===== config.mk =====
export PLATFORM = ihp-sg13g2
export DESIGN_NAME = uart_rx_fifo
export DESIGN_NICKNAME = d
export VERILOG_FILES = /design/src/rtl/uart_rx_fifo.sv
export SDC_FILE = /design/constraint.sdc
export NUM_CORES = 1
export LEC_CHECK = 0
export BUFFER_PORTS_ARGS = -buffer_cell sg13g2_buf_4
export CAP_MARGIN = 20
export CORE_UTILIZATION = 40
export CTS_CLUSTER_DIAMETER = 150
export DETAILED_ROUTE_END_ITERATION = 6
export SLEW_MARGIN = 20
export SYNTH_ARGS = -nofsm -noshare
export SYNTH_HDL_FRONTEND = slang
export SYNTH_SLANG_ARGS = --single-unit

===== constraint.sdc =====
create_clock -name clk -period 1.1 [get_ports clk]
set_input_delay 0.22 -clock clk [delete_from_list [all_inputs] [get_ports clk]]
set_output_delay 0.22 -clock clk [all_outputs]
set_load 0.02 [all_outputs]

===== src/rtl/uart_rx_fifo.sv =====
// rtl/uart_rx_fifo.sv - oversampled UART receiver feeding a first-word fall-through result FIFO
// Define UART_RX_MAJORITY_EN for 2-of-3 voting on every data, parity and stop sample.
module uart_rx_fifo #(
   parameter int CLK_DIV    = 50,
   parameter int OVERSAMPLE = 8,
   parameter int DATA_BITS  = 8,
   parameter int FIFO_AW    = 2
) (
   input  logic                 clk,
   input  logic                 rst,
   input  logic                 rxd,
   input  logic                 parity_en,
   input  logic                 parity_odd,
   output logic                 m_valid,
   input  logic                 m_ready,
   output logic [DATA_BITS-1:0] m_data,
   output logic                 m_perr,
   output logic [FIFO_AW:0]     fifo_count,
   output logic                 frame_err,
   output logic                 overrun
);
   localparam int DIV_W = $clog2(CLK_DIV);
   localparam int OS_W  = $clog2(OVERSAMPLE);
   localparam int BIT_W = $clog2(DATA_BITS);
   localparam int CNT_W = FIFO_AW + 1;
   localparam int DEPTH = 1 << FIFO_AW;
`ifdef UART_RX_MAJORITY_EN
   localparam int SAMPLE_I = OVERSAMPLE / 2 + 1;
`else
   localparam int SAMPLE_I = OVERSAMPLE - 1;
`endif
   localparam logic [DIV_W-1:0] DIV_LAST  = DIV_W'(CLK_DIV - 1);
   localparam logic [OS_W-1:0]  OS_LAST   = OS_W'(OVERSAMPLE - 1);
   localparam logic [OS_W-1:0]  HALF_LAST = OS_W'(OVERSAMPLE / 2 - 1);
   localparam logic [OS_W-1:0]  SAMPLE_AT = OS_W'(SAMPLE_I);
   localparam logic [OS_W-1:0]  ENTRY     = OS_W'((SAMPLE_I + 1) % OVERSAMPLE);
   localparam logic [BIT_W-1:0] BITS_LAST = BIT_W'(DATA_BITS - 1);
   localparam logic [CNT_W-1:0] FULL_CNT  = CNT_W'(DEPTH);

   typedef enum logic [1:0] {IDLE, DATA, PARITY, STOP} state_t;

   logic                 rxd_meta_q, rxd_sync_q;
   logic [DIV_W-1:0]     div_q;
   logic                 tick, sample_now, sample_bit;
   state_t               state_q;
   logic                 armed_q, pen_q, podd_q, par_q, perr_q, push_q;
   logic [OS_W-1:0]      start_cnt_q, sample_cnt_q;
   logic [BIT_W-1:0]     bit_cnt_q;
   logic [DATA_BITS-1:0] shift_q;

   always_ff @(posedge clk) begin
      if (rst) begin
         rxd_meta_q <= 1'b1;
         rxd_sync_q <= 1'b1;
         div_q      <= '0;
      end else begin
         rxd_meta_q <= rxd;
         rxd_sync_q <= rxd_meta_q;
         div_q      <= (div_q == DIV_LAST) ? '0 : div_q + 1'b1;
      end
   end

   assign tick       = (div_q == DIV_LAST);
   assign sample_now = tick && (sample_cnt_q == SAMPLE_AT);

`ifdef UART_RX_MAJORITY_EN
   // Two earlier votes are held; the live synchronised value is the third.
   logic [1:0] vote_q;
   always_ff @(posedge clk) begin
      if (rst) begin
         vote_q <= '0;
      end else if (tick) begin
         if (sample_cnt_q == SAMPLE_AT - OS_W'(2)) vote_q[0] <= rxd_sync_q;
         if (sample_cnt_q == SAMPLE_AT - OS_W'(1)) vote_q[1] <= rxd_sync_q;
      end
   end
   assign sample_bit = (vote_q[0] & vote_q[1]) | (vote_q[0] & rxd_sync_q) | (vote_q[1] & rxd_sync_q);
`else
   assign sample_bit = rxd_sync_q;
`endif

   always_ff @(posedge clk) begin
      if (rst) begin
         state_q      <= IDLE;
         armed_q      <= 1'b1;
         start_cnt_q  <= '0;
         sample_cnt_q <= '0;
         bit_cnt_q    <= '0;
         shift_q      <= '0;
         pen_q        <= 1'b0;
         podd_q       <= 1'b0;
         par_q        <= 1'b0;
         perr_q       <= 1'b0;
         push_q       <= 1'b0;
         frame_err    <= 1'b0;
      end else begin
         push_q    <= 1'b0;
         frame_err <= 1'b0;
         if (tick && state_q != IDLE)
            sample_cnt_q <= (sample_cnt_q == OS_LAST) ? '0 : sample_cnt_q + 1'b1;
         case (state_q)
            IDLE: begin
               if (rxd_sync_q) armed_q <= 1'b1;
               if (tick) begin
                  if (armed_q && !rxd_sync_q) begin
                     if (start_cnt_q == HALF_LAST) begin
                        state_q      <= DATA;
                        start_cnt_q  <= '0;
                        sample_cnt_q <= ENTRY;
                        bit_cnt_q    <= '0;
                        par_q        <= 1'b0;
                        perr_q       <= 1'b0;
                        pen_q        <= parity_en;
                        podd_q       <= parity_odd;
                     end else begin
                        start_cnt_q <= start_cnt_q + 1'b1;
                     end
                  end else begin
                     start_cnt_q <= '0;
                  end
               end
            end
            DATA: if (sample_now) begin
               shift_q <= {sample_bit, shift_q[DATA_BITS-1:1]};
               par_q   <= par_q ^ sample_bit;
               if (bit_cnt_q == BITS_LAST) state_q <= pen_q ? PARITY : STOP;
               else                        bit_cnt_q <= bit_cnt_q + 1'b1;
            end
            PARITY: if (sample_now) begin
               perr_q  <= par_q ^ sample_bit ^ podd_q;
               state_q <= STOP;
            end
            STOP: if (sample_now) begin
               if (sample_bit) begin
                  push_q <= 1'b1;
               end else begin
                  frame_err <= 1'b1;
                  armed_q   <= 1'b0;
               end
               state_q <= IDLE;
            end
            default: state_q <= IDLE;
         endcase
      end
   end

   logic [FIFO_AW:0]   wr_ptr_q, rd_ptr_q;
   logic [DATA_BITS:0] mem_q [DEPTH];
   logic [DATA_BITS:0] head;
   logic               pop, full, wr_en;

   assign fifo_count = wr_ptr_q - rd_ptr_q;
   assign m_valid    = (fifo_count != '0);
   assign full       = (fifo_count == FULL_CNT);
   assign pop        = m_valid && m_ready;
   assign wr_en      = push_q && (!full || pop);
   assign head       = mem_q[rd_ptr_q[FIFO_AW-1:0]];
   assign m_data     = m_valid ? head[DATA_BITS-1:0] : '0;
   assign m_perr     = m_valid & head[DATA_BITS];

   always_ff @(posedge clk) begin
      if (rst) begin
         wr_ptr_q <= '0;
         rd_ptr_q <= '0;
         overrun  <= 1'b0;
      end else begin
         overrun <= push_q && full && !pop;
         if (wr_en) wr_ptr_q <= wr_ptr_q + 1'b1;
         if (pop)   rd_ptr_q <= rd_ptr_q + 1'b1;
      end
   end

   always_ff @(posedge clk) begin
      if (wr_en) mem_q[wr_ptr_q[FIFO_AW-1:0]] <= {perr_q, shift_q};
   end
endmodule


======== Word level (Yosys, flattened, before mapping) ========
Memory sizes are Yosys's and may differ from the RTL's. A register that Yosys moved wholly into a read port is not among the register bits.
Index checks and enable logic that the tools add are counted.
operators by class
  $add $sub $neg .......................... 7
  eq/ne operators ......................... 18
  multiplexer cells ....................... 41
  bitwise operators ....................... 5
  reduce and logical (&&, ||, !) cells .... 27
operators with widths
  kind                                           number
  2-to-1 mux 3 bit                               13
  != test 2 bit, second input constant           10
  2-to-1 mux 2 bit                               9
  adder 3 x 1 -> 3 bit, second input constant    5
  2-to-1 mux 1 bit                               13
  AND reduction 5 bit                            2
  == test 3 bit, second input constant           3
  2-to-1 mux 8 bit                               1
  one-hot mux 2 bit (4 select lines)             1
  AND reduction 4 bit                            2
  nonzero test 2 bit                             4
  logical AND 1 bit                              7
  AND reduction 7 bit                            1
  adder 6 x 1 -> 6 bit, second input constant    1
  == test 6 bit, second input constant           1
  one-hot mux 1 bit (2 select lines)             3
  one-hot mux 3 bit (2 select lines)             1
  AND reduction 6 bit                            1
  == test 2 bit, second input constant           2
  AND reduction 2 bit                            2
  == test 3 x 2 -> 1 bit, second input constant  1
  logical NOT 1 bit                              3
  nonzero test 3 bit                             1
  OR reduction 3 bit                             1
  other kinds (8)                                10
word-level totals
  register bits after elaboration ......... 41
  memory bits (writable) .................. 36
  input port bits ......................... 6
  memories kept ........................... 1
memory list
  memory  words  width  rd ports  clocked after Yosys merged registers in  write ports  RTL line  text
  mem_q   4      9      1         1                                        1            148       logic [DATA_BITS:0] mem_q [DEPTH];

======== Depth between registers and ports, before layout ========
Gate-level depths: netlist (run 1).
  word-level depth ........................ 7
  gate-level depth with buffers ........... 7

======== Worst setup path after synthesis (run 1) ========
OpenSTA, ideal clock, no wires.
  path kind ............................... reg-to-reg
  from .................................... register rd_ptr_q[0]
  to ...................................... memory mem_q[1][1] (netlist name)
  setup time .............................. 0.122 ns
  arrival ................................. 1.109 ns
  data required time ...................... 0.978 ns
  setup slack ............................. -0.131 ns
  cell stages (with the launch flop) ...... 7
  buffers on the path ..................... 1
  period minus slack after synthesis ...... 1.231 ns
  cell sequence ........................... dfrbpq_1 -> xor2_1 -> or4_2 -> nand3_1 -> nor2_2 -> buf_8 -> mux2_1
between the ends
  longest elaborated chain between the ends .. 7
  elaborated cells on any way between the ends .. 9
  classes of those cells .................. 1 x add/sub; 1 x eq/ne; 2 x mux; 5 x reduce/logical
RTL lines
  what                                                    RTL line  text
  start: declaration                                      147       logic [FIFO_AW:0] wr_ptr_q, rd_ptr_q;
  start signal: assignment                                169       if (pop) rd_ptr_q <= rd_ptr_q + 1'b1;
  subtractor 3 bit (*)                                    152       assign fifo_count = wr_ptr_q - rd_ptr_q;
  via fifo_count[0]                                       18        output logic [FIFO_AW:0] fifo_count,
  == test 3 bit or nonzero test 3 bit (tied branches)     154, 153
  logical NOT 1 bit or logical AND 1 bit (tied branches)  156, 155
  logical OR 1 bit (*)                                    156       assign wr_en = push_q && (!full || pop);
  logical AND 1 bit (*)                                   156
  2-to-1 mux 1 bit (*)                                    174       if (wr_en) mem_q[wr_ptr_q[FIFO_AW-1:0]] <= {perr_q, shift_q};
  2-to-1 mux 1 bit (not written as such) (*)              174
  end: declaration                                        148
The timed path passes the listed nets; every way through them passes the cells marked *.

======== Worst setup path in the final report (run 1) ========
  from .................................... register rd_ptr_q[0]
  to ...................................... output port m_data[3]
between the ends
  longest elaborated chain between the ends .. 3
RTL lines
  what                RTL line  text
  subtractor 3 bit    152
  nonzero test 3 bit  153       assign m_valid = (fifo_count != '0);
  2-to-1 mux 8 bit    158       assign m_data = m_valid ? head[DATA_BITS-1:0] : '0;
  end: declaration    16        output logic [DATA_BITS-1:0] m_data,
Every way passes these cells.

==> Implementation_results.wiki, run 1 <==
{| class="wikitable"
! Metric !! Value
|-
| Sum of Metal3 wire segment lengths after detailed routing || 4310 um
|-
| Peak per-stage delay on the critical path || roughly 0.19 ns
|-
| Maximum number of pins on one net before global-route repair || 17
|-
| CTS Buf Count || 17
|-
| Core Area || 16700 um^2
|-
| Clock-pin transition on the worst setup and hold timing paths || 0.03 ns
|-
| Max-capacitance violation count || 0
|-
| Max Transition Viols Final || 0
|-
| Count of unresolved DRC violations after routing || 0
|-
| Initial antenna violation count || 0
|-
| Share of post-route cells with drive strength above 1 || a little under a fifth
|-
| Highest ir drop seen on vdd || 7080 uV
|-
| Static leakage || 544 nW
|-
| Total overflow reported by the global router || 0
|-
| Final Critical Period || 1.36 ns
|-
| Max-slew headroom at the worst pin || between 90% and 100%
|-
| Mean cell area of the mapped netlist || 21.8 um^2
|-
| N_taps || 0
|-
| Result of the run || finished with violations
|-
| Maximum fanout along the worst path || 8
|-
| Filler Cell Count || around 900
|-
| Hold/Removal Path Class || input port to flop
|-
| Final weighted congestion in routability-driven placement || 0.461
|-
| Clock Skew || 0.00771 ns
|-
| Final antenna-violating net count || 0
|-
| Sequential standard cell area || 3890 um^2
|-
| Commonest non-fill, non-tap cell in the layout || tiehi
|-
| Critical path launch point type || flop
|-
| Top library cells by usage in the layout, fill and taps aside || tiehi (79), dfrbpq_1 (70), buf_1 (64), mux2_1 (48), buf_8 (29)
|-
| Total Routed Length || between 10000 and 15000 um
|-
| Synthesis warning total || 1
|-
| Endpoints failing hold || 0
|-
| Category of cells accounting for the largest share of critical-path delay || buffers and inverters
|-
| Root Buffer || buf_4
|-
| WS Path Type || flop to output pin
|-
| Worst path cell trace || xor2_1, buf_1, nand3b_1, buf_4, and2_1, buf_4
|-
| Vias after detailed routing || 2639
|-
| Post-placement worst setup slack || -0.0805 ns
|-
| Area occupied by multi-input gates || 2740 um^2
|-
| Post-synthesis sequential area ratio || 56.7%
|-
| Post-synthesis register bit count || 79
|-
| Share of the clock period used by the worst path after layout || 123%
|-
| Area of all placed cells without fillers || approximately 9000 um^2
|-
| Floorplan die height || 166 um
|-
| Wire length on Metal2 || roughly 6400 um
|-
| Cell row count || 34
|-
| DPL Wire Length || 7910 um
|-
| CP Data Required Time || 0.88 ns
|-
| Predominant post-synthesis flop cell || dfrbpq_1
|-
| Arrival time at the worst endpoint || 1.14 ns
|-
| Initial Utilization || 40.8%
|-
| Fmax achieved || 738 MHz
|-
| Number of max-fanout violations in the final report || 1
|-
| Unique cell type count in the Yosys netlist || 31
|-
| Number of hold-repair buffers added at the cts stage || 0
|-
| Final routed wire length divided by cell count || 21.7 um
|-
| Area of the mapped netlist || between 6000 and 7000 um^2
|-
| DR pass1 iterations || 4
|-
| Count of H-tree levels built during CTS || 4
|-
| Count of input and output buffers || 20
|-
| Final worst slack || -0.255 ns
|-
| TritonCTS clock tree || built
|-
| Net total in the final layout || 498
|-
| Layout overhead on the synthesized area || 30.0%
|-
| Global-route wire length before repair || about 17000 um
|-
| Overall global routing resource usage || 5.75%
|-
| Capturing element type of the critical path || output pin
|-
| RSZ-0062 raised after global routing || yes
|-
| Final core utilization || 53.0%
|-
| Via-to-Cell Ratio || 5.23
|-
| Violations in the final reports || fanout limit, setup timing
|-
| Number of DRC markers after the initial detailed-route iteration || 157
|-
| Width of the chip || around 170 um
|-
| CP max-delay cell || dfrbpq_2
|-
| Vias in the first global route || 2758
|-
| Count of mapped cells out of synthesis || 313
|-
| Sum of Metal4 wire segment lengths after detailed routing || roughly 220 um
|-
| Clock sink count || roughly 80
|-
| Ports || 21
|-
| Clk Latency, worst-skew pair || 0.33 ns
|-
| Critical path buffers and inverters || 3
|-
| Post-placement cell area || 7970 um^2
|-
| Total inserted antenna cells || 0
|-
| Slew at the pin closest to its max-slew limit || ~0.20 ns
|-
| Number of setup violations in the final report || 59
|-
| Die footprint || 27400 um^2
|-
| Dominant cell type by count on the critical path || buf_4
|-
| Max clock buf depth || 2
|-
| PD cells || a little under 700 nW/um^2
|}
==> where the power goes <==
part	switching (mW)	total [mW]	internal [mW]
clock network	0.775	2.02	1.24
registers	0.00341	3.89	3.88
logic	0.0674	0.0969	0.0294
total	0.846	6.00	5.15
==> timing repair <==
item,CTS,global route
pin swaps,10,10
setup buffers,7,18
resized for setup,29,19
endpoints found under the setup margin,63,73
==> registers in the layout, indices dropped and copies added (netlist names), 2 cells and up, named ones only <==
name	count
rd_ptr_q	3
div_q	6
mem_q	36
state_q	2
start_cnt_q	3
sample_cnt_q	3
shift_q	8
bit_cnt_q	3
wr_ptr_q	3
==> through the flow <==
stage / total power [mW] / std cells / hold WS (ns) / setup TNS [ns]
global route: 6.18 / 505 / 0.0362 / -9.00
global placement: 4.01 / 452 / 0.273 / -0.973
CTS: 6.04 / 490 / 0.0307 / -4.82
floorplan: 3.98 / 391 / 0.261 / -2.26
detailed placement: 4.01 / 452 / 0.277 / -1.22
finish: 6.00 / 505 / 0.0469 / -4.87
==> synth_stat cells, types with 8 or more instances <==
| master | instances | area, um^2 |
|---|---|---|
| mux4_1 | 9 | 343 |
| mux2_1 | 48 | 871 |
| nor2_1 | 19 | 138 |
| a21oi_1 | 19 | 172 |
| dfrbpq_1 | 79 | 3870 |
| nand4_1 | 8 | 87.1 |
| xor2_1 | 9 | 131 |
| nor3_1 | 13 | 118 |
| inv_1 | 13 | 70.8 |
| and2_1 | 20 | 181 |
| nand2_1 | 11 | 79.8 |
| xnor2_1 | 11 | 160 |
| nand3_1 | 11 | 99.8 |
==> path summary, 6_finish.rpt <==
kind,start,endpoint,slack (ns),cells after the start
setup / recovery,rd_ptr_q[0],m_data[3],-0.26,6
hold / removal,rst,start_cnt_q[1],0.05,2
setup reg to reg,rd_ptr_q[0],wr_ptr_q[2],-0.09,7
hold reg to reg,rxd_meta_q,rxd_sync_q,0.29,1
==> cell families after synthesis <==
group | count (synthesis) | share of synthesized area, %
flip-flops | 79 | 56.7
multiplexers | 57 | 17.8
other | 1 | 0.106
AND/OR/NAND/NOR | 104 | 14.2
AO/OA/AOI/OAI | 24 | 3.19
buffers and inverters | 28 | 3.72
XOR/XNOR | 20 | 4.26
==> cell type report <==
type / instances / area share [%]
Sequential cell: 79 / 43.8
Multi-Input combinational cell: 205 / 30.9
Timing Repair Buffer: 97 / 12.3
Tie cell: 79 / 6.47
Clock buffer: 31 / 5.57
Inverter: 13 / 0.880
Clock inverter: 1 / 0.0614
==> metal layers <==
metal / GRT usage, % / vias up / share of wire, %
Metal1: - / 1456 / -
Metal2: 15.7 / 1153 / 59
Metal3: 8.13 / 30 / 39
Metal4: 0 / 0 / 2.0
Metal5: 0 / - / 0
==> worst reg2reg max path, stage delays in order (launching register included) <==
cell,delay (ns)
dfrbpq_2,0.19
xor2_1,0.11
buf_1,0.08
or4_2,0.28
and4_2,0.17
buf_2,0.10
xnor2_1,0.09
nor2_1,0.05
Note: power is estimated with default switching activity, not from simulation.
==> run 2: changes to the inputs <==
--- a/config.mk
+++ b/config.mk
@@ -7,6 +7,7 @@
 export LEC_CHECK = 0
 export BUFFER_PORTS_ARGS = -buffer_cell sg13g2_buf_4
 export CAP_MARGIN = 20
+export CORE_ASPECT_RATIO = 0.9
 export CORE_UTILIZATION = 40
 export CTS_CLUSTER_DIAMETER = 150
 export DETAILED_ROUTE_END_ITERATION = 6
==> Implementation_results.wiki, run 2 (synthesis gave the netlist of run 1 again) <==
{| class="wikitable"
! Metric !! Value
|-
| Violations in the final reports || fanout limit, setup timing
|-
| Floorplan die height || about 160 um
|-
| Clock sink count || 79
|-
| Top library cells by usage in the layout, fill and taps aside || tiehi (79), dfrbpq_1 (72), buf_1 (60), mux2_1 (48), buf_8 (27)
|-
| CP Data Required Time || 0.88 ns
|-
| Total instance count after detailed placement || ~450
|-
| Number of setup violations in the final report || 51
|-
| DPL Wire Length || 7700 um
|-
| Crit path from || rd_ptr_q[2]
|-
| Area of all placed cells without fillers || 8880 um^2
|-
| Core Area || 16600 um^2
|-
| Initial Utilization || between 40% and 50%
|-
| Result of the run || finished with violations
|-
| Sum of Metal4 wire segment lengths after detailed routing || 197 um
|-
| Static leakage || 534 nW
|-
| Overall global routing resource usage || 5.50%
|-
| Commonest non-fill, non-tap cell in the layout || tiehi
|-
| Number of DRC markers after the initial detailed-route iteration || 138
|-
| Final routed wire length divided by cell count || 21.3 um
|-
| Final weighted congestion in routability-driven placement || 0.459
|-
| Beginning of the worst register-to-register path || wr_ptr_q[2]
|-
| Max Transition Viols Final || 0
|-
| Hold_sp || rst
|-
| Total Routed Length || 10700 um
|-
| Critical path launch point type || flop
|-
| Count of H-tree levels built during CTS || 4
|-
| Final worst slack || -0.261 ns
|-
| Total inserted antenna cells || 0
|-
| Max FFs per register || 36
|-
| Endpoints failing hold || 0
|-
| Global-route wire length before repair || 17300 um
|-
| Count of unresolved DRC violations after routing || 0
|-
| Maximum fanout along the worst path || 3
|-
| Sum of Metal3 wire segment lengths after detailed routing || 4260 um
|-
| CTS Buf Count || 17
|-
| WS Path Type || flop to output pin
|-
| Die footprint || between 20000 and 30000 um^2
|-
| Arrival time at the worst endpoint || 1.14 ns
|-
| Ports || 21
|-
| Cell row count || 32
|-
| Fmax achieved || around 740 MHz
|-
| Count of input and output buffers || 20
|-
| PD cells || 677 nW/um^2
|-
| Final Critical Period || 1.36 ns
|-
| Share of post-route cells with drive strength above 1 || 19.4%
|-
| Width of the chip || 173 um
|-
| Max-capacitance violation count || 0
|-
| Final core utilization || 53.5%
|-
| RSZ-0062 raised after global routing || yes
|-
| Via-to-Cell Ratio || 5.24
|-
| Total overflow reported by the global router || 0
|-
| Share of the clock period used by the worst path after layout || 124%
|-
| Max-slew headroom at the worst pin || 92.3%
|-
| Vias after detailed routing || about 2600
|-
| Vias in the first global route || between 2000 and 3000
|-
| Number of max-fanout violations in the final report || 1
|-
| N_taps || 0
|-
| Layout overhead on the synthesized area || 30.1%
|-
| Max clock buf depth || 2
|-
| Wire length on Metal2 || 6280 um
|-
| Count of placed standard cells in the final layout, fillers left out || between 500 and 600
|-
| Hold/Removal Path Class || input port to flop
|-
| DR pass1 iterations || 4
|-
| Filler Cell Count || ~900
|-
| Slew at the pin closest to its max-slew limit || 0.192 ns
|-
| Root Buffer || buf_4
|-
| Clk Latency, worst-skew pair || 0.33 ns
|-
| Clock Skew || 0.00651 ns
|-
| Post-placement cell area || 8020 um^2
|-
| Capturing element type of the critical path || output pin
|-
| Initial antenna violation count || 0
|-
| Number of hold-repair buffers added at the cts stage || 0
|-
| Maximum number of pins on one net before global-route repair || 17
|-
| Highest ir drop seen on vdd || 6910 uV
|-
| TritonCTS clock tree || built
|-
| Net total in the final layout || ~500
|-
| Min Hold Slack || roughly 0.050 ns
|-
| Clock-pin transition on the worst setup and hold timing paths || 0.03 ns
|-
| Final antenna-violating net count || 0
|-
| Setup TNS || -6.77 ns
|}
-- run 2: cell types whose count changed in the layout (fill, tap and decap cells not counted), moves of 2 or more --
cell      delta
buf_1        -4
buf_2        +4
buf_4        +2
buf_8        -2
dfrbpq_1     +2
dfrbpq_2     -2
nor3_1       -3
nor3_2       +3
-- run 2: timing repair --
action,CTS,global route
cloned,0,0
pin swaps,10,19
setup buffers,13,13
resized for setup,16,32
endpoints found under the setup margin,60,79
-- run 2: final cells by class --
class,instances,area (um^2),area share (%)
clock buffer,31,494,5.56
clock inverter,1,5.44,0.0613
inverter,13,81.6,0.920
tie,79,573,6.46
timing repair buffer,97,1080,12.1
multi-input combinational,205,2760,31.1
sequential,79,3880,43.7
-- run 2: metrics by stage --
step           total power, mW  setup WS, ns
2_1_floorplan             3.98       -0.0977
3_3_place_gp              4.01       -0.0253
3_5_place_dp              4.01       -0.0439
4_1_cts                   6.05        -0.254
5_1_grt                   6.20        -0.348
6_report                  6.01        -0.261
-- run 2: worst paths after layout --
kind | endpoint | slack (ns) | cells after the start
worst max-delay path | m_data[0] | -0.26 | 5
worst min-delay path | bit_cnt_q[0] | 0.05 | 2
worst max register to register | wr_ptr_q[2] | -0.15 | 8
worst min register to register | rxd_sync_q | 0.28 | 1
-- run 2: critical path: stages (launching register included) --
cell and delay [ns]:
dfrbpq_1 0.19, xnor2_1 0.12, nand3b_1 0.20, buf_2 0.15, and2_1 0.08, buf_4 0.08
-- run 2: where the power goes --
| group | switching (mW) | internal, mW | total, mW |
|---|---|---|---|
| sequential | 0.00354 | 3.88 | 3.89 |
| combinational | 0.0677 | 0.0307 | 0.0984 |
| clock | 0.786 | 1.24 | 2.03 |
-- run 2: layer usage --
metal   vias up  GRT usage, %  part of all wire, %
Metal5        -             0                    0
Metal2     1147          14.0                   58
Metal3       38          8.47                   40
Metal4        0             0                  1.8
Metal1     1459             -                    -
==> run 3: changes to the inputs <==
--- a/config.mk
+++ b/config.mk
@@ -7,10 +7,15 @@
 export LEC_CHECK = 0
 export BUFFER_PORTS_ARGS = -buffer_cell sg13g2_buf_4
 export CAP_MARGIN = 20
+export CELL_PAD_IN_SITES_DETAIL_PLACEMENT = 0
+export CELL_PAD_IN_SITES_GLOBAL_PLACEMENT = 1
 export CORE_ASPECT_RATIO = 0.9
 export CORE_UTILIZATION = 40
 export CTS_CLUSTER_DIAMETER = 150
 export DETAILED_ROUTE_END_ITERATION = 6
+export GPL_TIMING_DRIVEN = 0
+export PLACE_DENSITY_LB_ADDON = 0.1
+export SETUP_SLACK_MARGIN = 0.1
 export SLEW_MARGIN = 20
 export SYNTH_ARGS = -nofsm -noshare
 export SYNTH_HDL_FRONTEND = slang
==> Implementation_results.wiki, run 3 (synthesis gave the netlist of run 1 again) <==
{| class="wikitable"
! Metric !! Value
|-
| Clock Power Share || between 30% and 40%
|-
| DPL Wire Length || just under 8000 um
|-
| Total Routed Length || between 10000 and 15000 um
|-
| Number of hold-repair buffers added at the cts stage || 0
|-
| Highest ir drop seen on vdd || 8150 uV
|-
| Design internal power || 5.13 mW
|-
| Max Transition Viols Final || 0
|-
| Max FFs per register || 36
|-
| DR pass1 iterations || 4
|-
| Violations in the final reports || fanout limit, setup timing
|-
| Count of unresolved DRC violations after routing || 0
|-
| Fmax achieved || 696 MHz
|-
| Part of the total power dissipated in sequential elements || between 60% and 70%
|-
| Core Area || ~17000 um^2
|-
| Routing layer with the top usage in global route || Metal2
|-
| Clk Latency, worst-skew pair || 0.33 ns
|-
| Endpoints failing hold || 0
|-
| Initial Utilization || about two fifths
|-
| Number of max-fanout violations in the final report || 1
|-
| Top library cells by usage in the layout, fill and taps aside || tiehi (79), buf_1 (69), dfrbpq_1 (65), mux2_1 (48), buf_8 (34)
|-
| Metal2 Track Usage GR || 14.7%
|-
| Clock Skew || around 0.0066 ns
|-
| Hold/Removal Path Class || input port to flop
|-
| RSZ-0062 raised after global routing || yes
|-
| Reg2Reg Setup Slack || -0.20 ns
|-
| Number of DRC markers after the initial detailed-route iteration || about 110
|-
| Capturing element type of the critical path || output pin
|-
| Cell row count || 32
|-
| Max clock buf depth || 2
|-
| CP Data Required Time || between 0.8 and 0.9 ns
|-
| Die footprint || 27400 um^2
|-
| Static leakage || 511 nW
|-
| Total overflow reported by the global router || 0
|-
| Count of placed standard cells in the final layout, fillers left out || 527
|-
| Ports || 21
|-
| Critical path launch point type || flop
|-
| Clock-pin transition on the worst setup and hold timing paths || 0.03 ns
|-
| Layout overhead on the synthesized area || 39.1%
|-
| Share of post-route cells with drive strength above 1 || 27.7%
|-
| Count of input and output buffers || 19
|-
| Vias after detailed routing || 2738
|-
| Fraction of power spent switching nets || 14.4%
|-
| Commonest non-fill, non-tap cell in the layout || tiehi
|-
| Metal4 GRT Util || 0%
|-
| Max-slew headroom at the worst pin || between 80% and 90%
|-
| Initial antenna violation count || 0
|-
| Grt Metal3 use || between 10% and 20%
|-
| Arrival time at the worst endpoint || roughly 1.2 ns
|-
| Maximum fanout along the worst path || 3
|-
| Count of H-tree levels built during CTS || 4
|-
| Result of the run || finished with violations
|-
| CTS Buf Count || 17
|-
| Total inserted antenna cells || 0
|-
| Slew at the pin closest to its max-slew limit || 0.252 ns
|-
| Final worst slack || -0.338 ns
|-
| Final weighted congestion in routability-driven placement || around 0.45
|-
| Maximum number of pins on one net before global-route repair || 17
|-
| Switching power || 0.865 mW
|-
| Final antenna-violating net count || 0
|-
| Width of the chip || 173 um
|-
| Clock sink count || around 80
|-
| Total instance count after detailed placement || ~420
|-
| Overall global routing resource usage || 6.28%
|-
| Vias in the first global route || 2927
|-
| PD cells || 632 nW/um^2
|-
| Number of setup violations in the final report || 62
|-
| Root Buffer || buf_4
|-
| TritonCTS clock tree || built
|-
| Final Critical Period || 1.44 ns
|-
| Max-capacitance violation count || 0
|-
| Net total in the final layout || 523
|-
| Global-route wire length before repair || 19300 um
|-
| Share of the clock period used by the worst path after layout || 131%
|-
| Via-to-Cell Ratio || 5.20
|-
| Post-placement worst setup slack || -0.410 ns
|-
| Floorplan die height || 159 um
|-
| Share of total power in combinational logic || 1.7%
|-
| Final routed wire length divided by cell count || 23.2 um
|-
| N_taps || 0
|-
| WS Path Type || flop to output pin
|}
-- run 3: cell count changes in the layout (fill, tap and decap cells not counted), moves of 9 or more --
cell / change
and2_1: -9
a21oi_2: +9
a21oi_1: -9
and2_2: +9
buf_1: +9
-- run 3: timing repair --
action,CTS,global route
endpoints found under the setup margin,79,84
pin swaps,31,19
endpoints found under the hold margin,0,0
gates resized for setup,65,44
setup buffers,53,22
-- run 3: cell type report --
type	instances	area (um^2)
plain buffers	15	216
clock buffers	28	472
clock inverters	1	5.44
fillers	874	7120
inverters	13	76.2
multi-input cells	205	2880
flip-flops and latches	79	3900
tie cells	79	573
repair buffers	107	1360
-- run 3: worst paths after layout --
check	startpoint	endpoint	cells past startpoint
max	rd_ptr_q[2]	fifo_count[2]	8
max reg2reg	rd_ptr_q[2]	wr_ptr_q[2]	9
min reg2reg	start_cnt_q[2]	start_cnt_q[2]	2
min	parity_odd	podd_q	3
-- run 3: stage by stage --
step	TNS (ns)	cell area [um^2]	power [mW]	utilization (%)	hold WS, ns
finish	-10.37	9480	5.99	57.1	0.0508
global route	-15.75	9480	6.17	57.1	0.0168
CTS	-8.01	9110	6.01	54.8	0.0525
detailed placement	-17.91	7820	4.01	47.1	0.278
global placement	-4.26	7720	4.01	46.5	0.275
floorplan	-2.26	7450	3.99	-	0.261
-- run 3: routing by layer --
metal | up-vias | wire length (um)
Metal3 | 28 | 5540
Metal2 | 1209 | 6620
Metal4 | 0 | 88
Metal5 | - | 0
Metal1 | 1501 | -
-- run 3: worst max-delay path, stage by stage, from the launching register on --
cell and delay [ns]:
dfrbpq_2 0.19, xnor2_1 0.13, buf_1 0.10, buf_1 0.06, buf_1 0.06, buf_1 0.06
buf_2 0.07, xnor2_1 0.09, buf_4 0.12
-- run 3: power groups by stage --
stage                     Clock, mW  Combinational, mW  Sequential [mW]
after CTS                      2.03             0.0921             3.89
final                          2.00              0.103             3.89
after floorplan                   0             0.0540             3.93
after global placement            0             0.0735             3.93
after global routing           2.16              0.119             3.89
after detailed placement          0             0.0780             3.93
